[src/rtl/tz_stream.sv]
// Serial LSB-first word receiver that reports the trailing-zero count of each
// completed word through a one-entry output buffer.
module tz_stream #(
   parameter int DATA_WIDTH = 32,
   localparam int CW = $clog2(DATA_WIDTH) + 1
) (
   input  logic                  clk,
   input  logic                  reset,
   input  logic                  din,
   input  logic                  din_valid,
   output logic                  din_ready,
   output logic [CW-1:0]         dout,
   output logic [DATA_WIDTH-1:0] dout_word,
   output logic                  dout_valid,
   input  logic                  dout_ready
);

   localparam int IW = $clog2(DATA_WIDTH);
   localparam logic [IW-1:0] LAST_IDX = IW'(DATA_WIDTH - 1);

   typedef enum logic {EMPTY, FULL} state_t;

   state_t                state_q;
   state_t                state_d;
   logic [IW-1:0]         idx;
   logic [CW-1:0]         cnt;
   logic                  seen_one;
   logic [DATA_WIDTH-1:0] acc;
   logic [DATA_WIDTH-1:0] acc_next;
   logic                  accept;
   logic                  last;

   assign dout_valid = (state_q == FULL);
   // Only the final bit of a word has to wait for a full buffer to drain.
   assign din_ready  = !dout_valid || dout_ready || (idx != LAST_IDX);
   assign accept     = din_valid && din_ready;
   assign last       = accept && (idx == LAST_IDX);

   always_comb begin
      acc_next      = acc;
      acc_next[idx] = din;
   end

   always_comb begin
      state_d = state_q;
      if (last)
         state_d = FULL;
      else if ((state_q == FULL) && dout_ready)
         state_d = EMPTY;
   end

   always_ff @(posedge clk or posedge reset) begin
      if (reset)
         state_q <= EMPTY;
      else
         state_q <= state_d;
   end

   always_ff @(posedge clk or posedge reset) begin
      if (reset) begin
         idx       <= '0;
         cnt       <= '0;
         seen_one  <= 1'b0;
         acc       <= '0;
         dout      <= '0;
         dout_word <= '0;
      end else if (accept) begin
         if (last) begin
            dout      <= (seen_one || din) ? cnt : cnt + 1'b1;
            dout_word <= acc_next;
            idx       <= '0;
            cnt       <= '0;
            seen_one  <= 1'b0;
            acc       <= '0;
         end else begin
            acc <= acc_next;
            idx <= idx + 1'b1;
            if (!seen_one && !din)
               cnt <= cnt + 1'b1;
            if (din)
               seen_one <= 1'b1;
         end
      end
   end

endmodule
[config.mk]
export PLATFORM = ihp-sg13g2
export DESIGN_NAME = tz_stream
export DESIGN_NICKNAME = d
export VERILOG_FILES = /design/src/rtl/tz_stream.sv
export SDC_FILE = /design/constraint.sdc
export NUM_CORES = 1
export LEC_CHECK = 0
export BUFFER_PORTS_ARGS = -buffer_cell sg13g2_buf_4
export CAP_MARGIN = 0
export CORE_AREA = 18 18 164 167
export DETAILED_ROUTE_END_ITERATION = 8
export DIE_AREA = 0 0 182 185
export SLEW_MARGIN = 20
export SYNTH_ARGS = -nofsm -noshare
export SYNTH_HDL_FRONTEND = slang
export SYNTH_SLANG_ARGS = --single-unit
[constraint.sdc]
create_clock -name clk -period 4.95 [get_ports clk]
set_input_delay 0.99 -clock clk [delete_from_list [all_inputs] [get_ports clk]]
set_output_delay 0.99 -clock clk [all_outputs]
set_load 0.005 [all_outputs]
Word level (Yosys, flattened, before mapping)
Index checks and enable logic that the tools add are counted.
Widths: inputs -> output; s select.

operators by class
  add/subtract/negate cells = 2
  order comparisons = 2
  equality and inequality tests = 2
  mux-type cells = 12
  reduce and logical (&&, ||, !) cells = 17

operators by type and width
  operator             number
  $bwmux 32            1
  $mux 32              1
  $mux 6               3
  $add 6x1->6 const B  1
  $lt 5x6->1 const B   1
  $reduce_and 2->1     3
  $reduce_bool 2->1    3
  $add 5x1->5 const B  1
  $demux 1 s5          1
  $eq 5x5->1 const B   1
  $ge 5x1->1 const B   1
  $logic_and 1x1->1    5
  $mux 1               5
  $mux 5               1
  $ne 5x5->1 const B   1
  $logic_not 1->1      3
  $logic_or 1x1->1     3

storage, ports and cells
  register bits = 83
  bits of input ports = 5
  output and inout port bits = 40

Longest topological paths before layout
  depth in word-level cells = 7
  gate-level depth with buffers = 8
  gate-level depth less buffers = 4

Worst setup path after synthesis
OpenSTA, ideal clock, no wires.

  path kind = input -> output
  start = in dout_ready
  end = out din_ready
  arrival time = 1.327 ns
  required time = 3.960 ns
  path slack = 2.633 ns
  stages on the path = 3
  path buffers = 1
  path through = nor2b_1 > nand3_1 > buf_2

on the way
  longest elaborated chain between the ends = 2

RTL lines
  what                           line  text
  from (decl)                    15    input logic dout_ready
  $logic_or 1x1->1 (2 in a row)  35    assign din_ready = !dout_valid || dout_ready || (idx != LAST_IDX);
  to (decl)                      11    output logic din_ready,

No other way between the ends.

Worst setup path in the final report
Ends and elaborated chain as after synthesis.

==> results.py <==
metrics = {
    "die": {
        "die_w_um": 182,
        "die_area_mm2": 0.0337,
        "ios": 45,
        "die_h_um": 185,
        "tap_cells": 0,
        "initial_core_util": 0.387,
        "fp-row-count": 39,
        "coreArea_mm2": 0.0214,
    },
    "timing": {
        "fmax_mhz": 394,
        "setup_total_negative_slack_ps": 0,
        "finalSetupViolCount": 0,
        "rsz0062_at_grt": "false",
        "finClkSkew_ps": 16.2,
        "drv_fanout": 1,
        "tightest_slew_ps": 500,
        "fin_crit_ps": 2540,
        "final_max_slew_viol_count": 0,
        "finalHoldViolCount": 0,
        "post-route-period-util": 0.513,
        "maxSlewHeadroom": 0.801,
    },
    "clock_network": {
        "cts_buffers": 17,
        "hold_buffers": 0,
        "cts_setup_buffers": 0,
        "worstSkewPairLatency_ps": 300,
        "clk_pin_slew_ps": 30,
        "clockBufferDepth": 2,
        "root_buffer": "buf_8",
        "cts_tree": "done",
        "post_cts_resized": 0,
        "cts.htree.levels": 4,
        "cts.sinks": 82,
    },
    "routing": {
        "wl_um": 15400,
        "wl_per_cell_um": 27.8,
        "firstDrtPassIters": 4,
        "drc": 0,
        "num_vias": 3631,
        "viasPerCell": 6.55,
        "drt_iter0_drc": 252,
        "ant_nets": 0,
    },
    "power_and_ir_drop": {
        "pwr-share-clk": 0.251,
        "p_leak_nw": 799,
        "pwr-share-comb": 0.269,
        "p_total_mw": 2.88,
        "power_density_mw_per_mm2": 298,
        "p_switching_uw": 723,
        "switching_share": 0.251,
        "peakVddDrop_uv": 5690,
        "seq_power_share": 0.480,
        "p_int_mw": 2.15,
    },
    "synthesis": {
        "ys_seq_area_frac": 0.484,
        "yosys_register_bits": 82,
        "ys.flop_type": "dfrbpq_1",
        "yosysWarnings": 1,
        "netlist_instances": 470,
        "synth_top_area_frac": 0.484,
        "syn_nets": 475,
        "avgSynthCellArea_um2": 17.6,
        "yosysUniqueCellTypes": 35,
        "synth_largest_area_cell": "dfrbpq_1",
        "synth_area_mm2": 0.00830,
        "synth_area_leaders": "dfrbpq_1 (48%), mux2_1 (12%), o21ai_1 (4.4%)",
    },
    "flow_run": {
        "max_cap_violations": 0,
    },
    "setup_path": {
        "worstSetupEndpointType": "primary output",
        "critPathBufInv": 2,
        "critPathLaunchType": "input port",
        "crit_family": "simple AND/OR/NAND/NOR gates",
        "cp_slowest_stage_delay_ps": 230,
        "path_class": "in -> out",
        "worst_path_max_delay_cell": "nand3_1",
        "path_max_fanout": 5,
        "required_ps": 3960,
        "crit_top_cell": "buf_4",
        "crit_chain": "buf_4 -> nor2b_1 -> nand3_1 -> buf_4",
        "crit_arrival_ps": 1550,
    },
    "global_route": {
        "grt_antenna_before_repair": 0,
        "grt-ovfl-total": 0,
        "grt_pass1_vias": 3758,
        "grt_usage": 0.0633,
        "grt_first_pass_wirelength_um": 24500,
        "grt_max_degree": 17,
    },
    "placement": {
        "gp_congestion": 0.484,
        "port_buffers": 44,
        "hpwl_um": 11200,
    },
    "finish": {
        "num_antenna_cells": 0,
        "final_nets": 547,
        "drive_gt1_frac": 0.128,
        "synthToLayoutAreaGrowth_pct": 16.3,
    },
    "min_path": {
        "holdCritPathClass": "reg -> reg",
    },
    "outcome": {
        "status": "finished with violations",
        "violations": "fanout limit",
    },
}
## power groups by stage
stage | sequential (mW) | combinational (mW) | clock, mW
global placement | 1.38 | 0.768 | 0
detailed placement | 1.39 | 0.775 | 0
CTS | 1.38 | 0.782 | 0.731
global route | 1.41 | 0.855 | 0.758
finish | 1.38 | 0.775 | 0.721
floorplan | 1.36 | 0.557 | 0
## placed cells by master, fill, tap and decap left out, types with 3 or more instances in the layout
cell type  instances
or3_1              4
nand3b_1           8
nand3_1           23
o21ai_1           40
or2_1              8
buf_1             57
dfrbpq_1          82
mux2_1            55
buf_16            16
a21o_1            15
buf_4             44
nand2_1           31
inv_1             44
nor2_1            20
nor3_1            13
nor2b_1            6
nor2_2             4
and2_1             3
and4_1             3
xnor2_1            6
a221oi_1          24
a21oi_1           11
nand2b_1           9
nor4_1             3
a22oi_1            4
nand4_1           10
## final cells by class
type	instances	area, µm²
fill	1267	11800
clock inverter	14	76.2
inverter	30	163
timing repair buffer	101	1050
sequential	82	4020
multi-input combinational	310	3590
clock buffer	17	749
## sequential cells by signal, indices dropped and copies added (netlist names)
| signal | count |
|---|---|
| dout_word | 32 |
| acc | 31 |
| cnt | 6 |
| dout | 6 |
| idx | 5 |
| dout_valid | 1 |
| seen_one | 1 |
## Yosys cell counts (all sizes together) (4+ instances only)
cell,instances
a21o,15
a21oi,12
a221oi,24
a22oi,4
buf,48
dfrbpq,82
inv,30
mux2,55
nand2,33
nand2b,9
nand3,23
nand3b,8
nand4,10
nor2,24
nor2b,7
nor3,14
nor4,4
o21ai,40
or2,8
or3,4
xnor2,6
## path summary, 6_finish.rpt
check	from	endpoint	slack [ps]	cells past startpoint
hold reg to reg	dout[1]	dout[1]	290	2
hold / removal	dout[1]	dout[1]	290	2
setup reg to reg	idx[0]	cnt[0]	3020	7
max in group asynchronous	reset	dout_word[23]	2910	6
min in group asynchronous	reset	acc[6]	1040	2
setup / recovery	dout_ready	din_ready	2410	4
## metal layers
metal   up-vias  wire (µm)  global-route usage
Metal5        -          0                   0
Metal4        0        397                   0
Metal3       70       6820              0.0976
Metal2     1692       8170               0.164
Metal1     1869          -                   -
## worst reg2reg max path, delay by kind of cell (launching register included)
| family | cells | stage delay, ps |
|---|---|---|
| simple gates | 2 | 610 |
| compound gates | 2 | 230 |
| buf+inv | 3 | 720 |
| flops | 1 | 250 |
## stage by stage
| stage | area (µm²) | hold WS (ps) | util | std cells | setup slack [ps] |
|---|---|---|---|---|---|
| 2_1_floorplan | 8300 | 270 | - | 470 | 2330 |
| 3_3_place_gp | 8820 | 276 | 0.411 | 523 | 2460 |
| 3_5_place_dp | 8820 | 287 | 0.411 | 523 | 2400 |
| 4_1_cts | 9640 | 291 | 0.450 | 554 | 2410 |
| 5_1_grt | 9640 | 308 | 0.450 | 554 | 2330 |
| 6_report | 9640 | 290 | 0.450 | 554 | 2410 |
## cell families after synthesis
group | synth area share
xor+xnor | 0.0140
simple gates | 0.170
flops | 0.484
buf+inv | 0.0836
mux | 0.120
compound gates | 0.128
(Power assumes the default switching activity.)
